===== src/rtl/spatz_retire_unit.sv =====
// Response side of the Spatz request path: tracks issued instructions by ID,
// collects VFU/LSU/SLD completions and retires strictly in issue order.
module spatz_retire_unit #(
    parameter int NrOutstanding = 8,
    parameter int ELEN          = 32
) (
    input  logic            clk_i,
    input  logic            rst_i,
    input  logic            issue_valid_i,
    output logic            issue_ready_o,
    input  logic [3:0]      issue_id_i,
    input  logic            issue_use_rd_i,
    input  logic [4:0]      issue_rd_i,
    input  logic            vfu_rsp_valid_i,
    input  logic [ELEN+4:0] vfu_rsp_i,
    input  logic            lsu_done_valid_i,
    input  logic [3:0]      lsu_done_id_i,
    input  logic            sld_done_valid_i,
    input  logic [3:0]      sld_done_id_i,
    output logic            rsp_valid_o,
    input  logic            rsp_ready_i,
    output logic [3:0]      rsp_id_o,
    output logic [4:0]      rsp_rd_o,
    output logic            rsp_write_o,
    output logic [ELEN-1:0] rsp_data_o,
    output logic            retire_valid_o,
    output logic [3:0]      retire_id_o,
    output logic [4:0]      outstanding_o,
    output logic            empty_o,
    output logic            cmpl_err_o
);

    localparam int NrIds = 16;
    localparam int PtrW  = (NrOutstanding > 1) ? $clog2(NrOutstanding) : 1;

    typedef struct packed {
        logic [3:0]      id;
        logic            wb;
        logic [ELEN-1:0] result;
    } vfu_rsp_t;

    vfu_rsp_t vfu_rsp;
    assign vfu_rsp = vfu_rsp_i;

    // Per-ID scoreboard
    logic [NrIds-1:0]           busy_q, done_q, use_rd_q, wb_q;
    logic [NrIds-1:0][4:0]      rd_q;
    logic [NrIds-1:0][ELEN-1:0] data_q;

    // Issue-order FIFO of IDs
    logic [NrOutstanding-1:0][3:0] fifo_q;
    logic [PtrW-1:0]               rd_ptr_q, wr_ptr_q;
    logic [4:0]                    count_q;

    logic       cmpl_err_q;
    logic       issue_fire, push, pop;
    logic       vfu_ok, lsu_ok, sld_ok, err_d;
    logic [3:0] head;
    logic       head_done;

    function automatic logic [PtrW-1:0] ptr_inc(input logic [PtrW-1:0] p);
        return (p == PtrW'(NrOutstanding - 1)) ? '0 : p + PtrW'(1);
    endfunction

    assign issue_ready_o = !busy_q[issue_id_i] && (count_q < 5'(NrOutstanding));
    assign issue_fire    = issue_valid_i && issue_ready_o;
    assign push          = issue_fire;

    // Lower-priority ports lose to a higher-priority port presenting the same ID.
    assign vfu_ok = vfu_rsp_valid_i && busy_q[vfu_rsp.id] && !done_q[vfu_rsp.id]
                 && !(issue_fire && issue_id_i == vfu_rsp.id)
                 && !(vfu_rsp.wb && !use_rd_q[vfu_rsp.id]);
    assign lsu_ok = lsu_done_valid_i && busy_q[lsu_done_id_i] && !done_q[lsu_done_id_i]
                 && !(issue_fire && issue_id_i == lsu_done_id_i)
                 && !(vfu_rsp_valid_i && vfu_rsp.id == lsu_done_id_i);
    assign sld_ok = sld_done_valid_i && busy_q[sld_done_id_i] && !done_q[sld_done_id_i]
                 && !(issue_fire && issue_id_i == sld_done_id_i)
                 && !(vfu_rsp_valid_i && vfu_rsp.id == sld_done_id_i)
                 && !(lsu_done_valid_i && lsu_done_id_i == sld_done_id_i);
    assign err_d  = (vfu_rsp_valid_i && !vfu_ok) || (lsu_done_valid_i && !lsu_ok)
                 || (sld_done_valid_i && !sld_ok);

    assign head      = fifo_q[rd_ptr_q];
    assign head_done = (count_q != 5'd0) && done_q[head];
    assign rsp_valid_o = head_done && use_rd_q[head];
    assign pop         = head_done && (!use_rd_q[head] || rsp_ready_i);

    assign rsp_id_o       = rsp_valid_o ? head : 4'd0;
    assign rsp_rd_o       = rsp_valid_o ? rd_q[head] : 5'd0;
    assign rsp_write_o    = rsp_valid_o && wb_q[head];
    assign rsp_data_o     = rsp_valid_o ? data_q[head] : '0;
    assign retire_valid_o = pop;
    assign retire_id_o    = pop ? head : 4'd0;
    assign outstanding_o  = count_q;
    assign empty_o        = (count_q == 5'd0);
    assign cmpl_err_o     = cmpl_err_q;

    always_ff @(posedge clk_i or posedge rst_i) begin
        if (rst_i) begin
            busy_q   <= '0;
            done_q   <= '0;
            use_rd_q <= '0;
            wb_q     <= '0;
            rd_q     <= '0;
            data_q   <= '0;
        end else begin
            // A legal completion never targets the head being popped or the
            // ID being issued, so these updates never collide on one entry.
            for (int i = 0; i < NrIds; i++) begin
                if (pop && head == 4'(i)) begin
                    busy_q[i] <= 1'b0;
                    done_q[i] <= 1'b0;
                end
                if (issue_fire && issue_id_i == 4'(i)) begin
                    busy_q[i]   <= 1'b1;
                    done_q[i]   <= 1'b0;
                    use_rd_q[i] <= issue_use_rd_i;
                    rd_q[i]     <= issue_rd_i;
                end
                if (vfu_ok && vfu_rsp.id == 4'(i)) begin
                    done_q[i] <= 1'b1;
                    wb_q[i]   <= vfu_rsp.wb;
                    data_q[i] <= vfu_rsp.wb ? vfu_rsp.result : '0;
                end
                if ((lsu_ok && lsu_done_id_i == 4'(i)) || (sld_ok && sld_done_id_i == 4'(i))) begin
                    done_q[i] <= 1'b1;
                    wb_q[i]   <= 1'b0;
                    data_q[i] <= '0;
                end
            end
        end
    end

    always_ff @(posedge clk_i or posedge rst_i) begin
        if (rst_i) begin
            fifo_q     <= '0;
            rd_ptr_q   <= '0;
            wr_ptr_q   <= '0;
            count_q    <= '0;
            cmpl_err_q <= 1'b0;
        end else begin
            if (push) begin
                fifo_q[wr_ptr_q] <= issue_id_i;
                wr_ptr_q         <= ptr_inc(wr_ptr_q);
            end
            if (pop) rd_ptr_q <= ptr_inc(rd_ptr_q);
            count_q    <= count_q + {4'd0, push} - {4'd0, pop};
            cmpl_err_q <= err_d;
        end
    end

endmodule


===== config.mk =====
export PLATFORM = asap7
export DESIGN_NAME = spatz_retire_unit
export DESIGN_NICKNAME = d
export VERILOG_FILES = /design/src/rtl/spatz_retire_unit.sv
export SDC_FILE = /design/constraint.sdc
export NUM_CORES = 2
export LEC_CHECK = 0
export ABC_AREA = 0
export BUFFER_PORTS_ARGS = -buffer_cell BUFx2_ASAP7_75t_R
export CAP_MARGIN = 20
export CORE_ASPECT_RATIO = 1.25
export CORE_MARGIN = 0.75
export CORE_UTILIZATION = 25
export CORNER = BC
export CTS_BUF_LIST = BUFx16f_ASAP7_75t_R
export DETAILED_ROUTE_END_ITERATION = 6
export SLEW_MARGIN = 5
export SYNTH_ARGS = -nofsm -noshare
export SYNTH_HDL_FRONTEND = slang
export SYNTH_SLANG_ARGS = --single-unit

===== constraint.sdc =====
# times in ps, capacitances in fF
create_clock -name clk_i -period 1920 [get_ports clk_i]
set_input_delay 384 -clock clk_i [delete_from_list [all_inputs] [get_ports clk_i]]
set_output_delay 384 -clock clk_i [all_outputs]
set_load 2 [all_outputs]

---- After elaboration in Yosys (flattened, before gate mapping) ----
Index checks and enable logic that the tools add are counted.
storage, ports and cells
  input port bits ......................... 62
  register bits after elaboration ......... 700
  word-level logic and storage cells ...... 586
cells by class
  equality and inequality tests ........... 83
  add/sub/neg operators ................... 4
  reductions and logical operators ........ 200
  muxes and demuxes ....................... 182
  order comparisons ....................... 9
operator list
  kind                   number
  $mux W32               35
  $eq A4 B4 Y1 const B   40
  $bmux W32 S4           1
  $mux W1                123
  $logic_and A1 B1 Y1    110
  $eq A4 B3 Y1 const B   20
  $reduce_bool A2 Y1     32
  $reduce_bool A4 Y1     16
  $bmux W1 S4            11
  $eq A4 B2 Y1 const B   10
  $bwmux W32             1
  $lt A4 B5 Y1 const B   5
  $eq A4 B4 Y1           6
  $bmux W5 S4            1
  $eq A4 B1 Y1 const B   5
  $logic_not A4 Y1       5
  $logic_or A1 B1 Y1     19
  $logic_not A1 Y1       16
  $mux W4                4
  $bmux W4 S3            1
  $demux W4 S3           1
  $mux W5                2
  $lt A3 B4 Y1 const B   2
  $add A3 B1 Y3 const B  2
  other kinds (8)        10

---- Depth between registers and ports, before layout ----
  depth in word-level cells ............... 13
  gate-level depth with buffers ........... 19
  mapped depth without buffers ............ 15

---- Least setup slack after synthesis ----
OpenSTA, ideal clock, no wires.
  path type ............................... input-to-output
  from .................................... input port issue_id_i[1]
  to ...................................... output port issue_ready_o
  stages .................................. 6
  data required time ...................... 1536.0 ps
  arrival time ............................ 496.2 ps
  path slack .............................. 1039.8 ps
  path through ............................ BUFx3 > NAND2x1 > OA211x2 > OR3x1 > AO21x1 > AOI211x1
on the way
  word-level cells in the longest chain between the ends .. 4
RTL lines
  element                        line  RTL
  from (decl)                    11    input logic [3:0] issue_id_i,
  $bmux W1 S4                    65    assign issue_ready_o = !busy_q[issue_id_i] && (count_q < 5'(NrOutstanding));
  $mux W1 (implied by the code)  65
  $logic_not A1 Y1               65
  $logic_and A1 B1 Y1            65
  to (decl)                      10    output logic issue_ready_o,
No other way between the ends. The select of a mux whose other input is x is not followed.

---- Final worst setup path ----
  from .................................... register rd_ptr_q[0]
  to ...................................... output port rsp_data_o[21]
on the way
  word-level cells in the longest chain between the ends .. 7
RTL lines
  element                          line  RTL
  from (decl)                      52    logic [PtrW-1:0] rd_ptr_q, wr_ptr_q;
  from (signal assigned)           146   if (pop) rd_ptr_q <= ptr_inc(rd_ptr_q);
  $bmux W4 S3 *                    83    assign head = fifo_q[rd_ptr_q];
  $mux W4 (implied by the code) *  83
  $bmux W1 S4                      84    assign head_done = (count_q != 5'd0) && done_q[head];
  $mux W1 (implied by the code)    84
  $logic_and A1 B1 Y1              84
  $logic_and A1 B1 Y1              85    assign rsp_valid_o = head_done && use_rd_q[head];
  $mux W32 *                       91    assign rsp_data_o = rsp_valid_o ? data_q[head] : '0;
  to (decl)                        25    output logic [ELEN-1:0] rsp_data_o,
Mark *: on every way between the ends. The rest lies on a longest branch, timed or not. The select of a mux whose other input is x is not followed.

==> results.yml <==
synthesis:
  synthArstFlopShare: 1.00
  synth_common_cells: "DFFASRHQNx1, INVx1, AO22x1"
  synth-seq-area-share: 0.480
  ys_types: 38
  avgSynthCellArea_um2: 0.143
  synthesis.area_um2: 552
  synth_cells: 3872
  yosysWarnings: 1
  synth_most_common_cell: "DFFASRHQNx1"
  ys_ff_latch: 700
  synth_flop_cell: "DFFASRHQNx1"
  synth_top_area_share: 0.480
  synth.area.top_cells: "DFFASRHQNx1, AO22x1, OA211x2"
  synth_largest_area_cell: "DFFASRHQNx1"
worst_setup_path:
  critical_path_class: "reg2out"
  crit_required_ps: 1536
  crit_start: "rd_ptr_q[0]$_DFFE_PP0P_"
  endpoint: "rsp_data_o[21]"
  critPathLaunchType: "register"
  regToRegStartpoint: "rd_ptr_q[0]$_DFFE_PP0P_"
  r2r-end: "outstanding_o[3]$_DFF_PP0_"
  ff2ff_setup_slack_ps: 1129
  crit_arrival_ps: 809
  r2r_cells: 17
  cp_max_fo: 84
  crit_path_end_kind: "output pin"
floorplanning:
  rows: 194
  start_util: 0.251
  die_area_mm2: 0.00235
  die_h_um: 54.1
  die_x_um: 43.5
  pin_count: 118
  core_mm2: 0.00220
route:
  vias: 42019
  wl_per_cell_um: 3.48
  drc: 0
  drt-total-wl_mm: 17.2
  drt-initial-drc-count: 1252
  ant_nets: 0
  dr.pass1.iters: 4
  routed_via_density: 8.52
clock_tree:
  ctsHoldBuffers: 0
  clock-sinks: 700
  cts_tree: "done"
  h-tree-depth: 2
  clk_latency_ps: 70
  clk_pin_slew_ps: 15
  cts_buffer_depth: 3
  cts_root_buf: "BUFx16f"
  cts_resized: 0
  postCtsSetupBuffers: 0
  cts_buffers: 38
power:
  p_leak_nw: 290
  peakVddDrop_uv: 4060
  powerDensity_mw_per_mm2: 4760
placement:
  dpl_cell_area_um2: 585
  placed_cells: 4865
  place_congestion: 0.563
  dp_hpwl_mm: 10.0
  io_buffer_count: 117
timing:
  slew_headroom: -0.0957
  fmax_mhz: 838
  fin_skew_ps: 8.31
  setup_tns_ps: 0
  post-route-period-util: 0.621
  rsz0062_at_grt: "no"
  worst-slew-pin-transition_ps: 351
  whs_ps: 38.5
  slew_viol_final: 70
  report.final.setup_viol: 0
  hold_viol_final: 0
  final_period_minus_worst_setup_slack_ps: 1193
finish:
  nFillCells: 9450
  fin_nets: 4487
  layout-drive-gt1-share: 0.206
  final_cell_count_no_fill: 4933
  n_antenna_cell: 0
  final_util: 0.273
  area_growth_syn_to_layout_pct: 8.82
  finalInstanceArea_um2: 601
global_route:
  grt_max_degree: 137
  grt_first_pass_wirelength_mm: 24.1
  grt-ovfl-total: 0
  grt_pass1_vias: 35674
  grt_use_total: 0.0843
worst_hold_path:
  hold_path_class: "reg2reg"
  hold_depth: 1
run:
  drv_cap: 0
outcome:
  outcome: "complete, but fails checks"
  violations: "slew limit"
state kept, by name, summed over array words and instances (netlist names):
signal / count
use_rd_q: 16
cmpl_err_o: 1
wb_q: 16
fifo_q: 32
data_q: 512
rd_ptr_q: 3
done_q: 16
rd_q: 80
busy_q: 16
outstanding_o: 5
wr_ptr_q: 3
where the power goes:
part	switching, W	internal [W]
combinational	0.000986	0.000859
sequential	0.0000752	0.000546
clock	0.000206	0.000187
metal layers:
layer | GRT usage | vias to the layer above | routed length [µm] | part of all wire
M6 | 0.000786 | 0 | 17 | 0.00099
M5 | 0.0197 | 6 | 602 | 0.035
M3 | 0.164 | 3716 | 8010 | 0.47
M1 | - | 13724 | - | -
M4 | 0.0309 | 303 | 2530 | 0.15
M7 | 0 | - | 0 | 0
M2 | 0.198 | 24270 | 5990 | 0.35
cell usage in the layout (no fill, tap or decap), drive strengths merged, types with 7 or more instances in the layout:
master / instances
AOI22: 13
OR3: 248
AO21: 197
AO32: 15
AND2: 89
OAI21: 44
AND3: 76
OR2: 8
NOR2: 8
OA21: 224
TIEHI: 700
AND4: 15
XNOR2: 14
OA211: 322
INV: 652
DFFASRHQN: 700
BUF: 213
OR4: 7
AO33: 7
NAND2: 326
OR5: 7
AOI21: 27
AO22: 519
critical path: stages, from the launching register on:
cell	delay (ps)
DFFASRHQNx1	116
INVx2	34
NAND2x1	18
AO33x2	53
BUFx3	54
OR2x6	52
BUFx3	74
NAND2x1	12
AO33x2	34
OR4x1	29
AND2x2	20
AND2x2	42
OA21x2	40
BUFx2	18
how the worst min path moves through the flow:
stage,start,slack (ps),to
finish,busy_q[4]$_DFFE_PP0P_,39,busy_q[4]$_DFFE_PP0P_
global route,busy_q[4]$_DFFE_PP0P_,40,busy_q[4]$_DFFE_PP0P_
CTS,busy_q[4]$_DFFE_PP0P_,39,busy_q[4]$_DFFE_PP0P_
detailed placement,busy_q[4]$_DFFE_PP0P_,39,busy_q[4]$_DFFE_PP0P_
global placement,busy_q[4]$_DFFE_PP0P_,39,busy_q[4]$_DFFE_PP0P_
floorplan,busy_q[4]$_DFFE_PP0P_,37,busy_q[4]$_DFFE_PP0P_
cells by family (layout without fill, tap and decap cells):
family                   count (synthesis)  after routing  synth area share
AO/OA/AOI/OAI                         1373           1373             0.289
buffers and inverters                  991            867            0.0988
AND/OR/NAND/NOR                        786            786             0.126
flip-flops                             700            700             0.480
XOR/XNOR                                20             20           0.00583
adder cells (fa/ha/maj)                  1              1          0.000370
other                                    1            700         0.0000792
layout make-up:
| cell class | instances | area, µm² | share of cell area |
|---|---|---|---|
| Clock buffer | 38 | 12.2 | 0.0203 |
| Tap cell | 486 | 14.2 | 0.0236 |
| Multi-Input combinational cell | 2180 | 233 | 0.387 |
| Inverter | 629 | 27.6 | 0.0459 |
| Clock inverter | 25 | 2.29 | 0.00381 |
| Sequential cell | 700 | 265 | 0.441 |
| Tie cell | 700 | 30.6 | 0.0509 |
| Timing Repair Buffer | 175 | 16.2 | 0.0269 |
per-stage QoR:
step	worst slack, ps	power [W]
floorplan	184	0.00215
global placement	866	0.00244
detailed placement	845	0.00245
CTS	758	0.00284
global route	708	0.00294
finish	727	0.00286
Power figures use the tool's default switching activity.
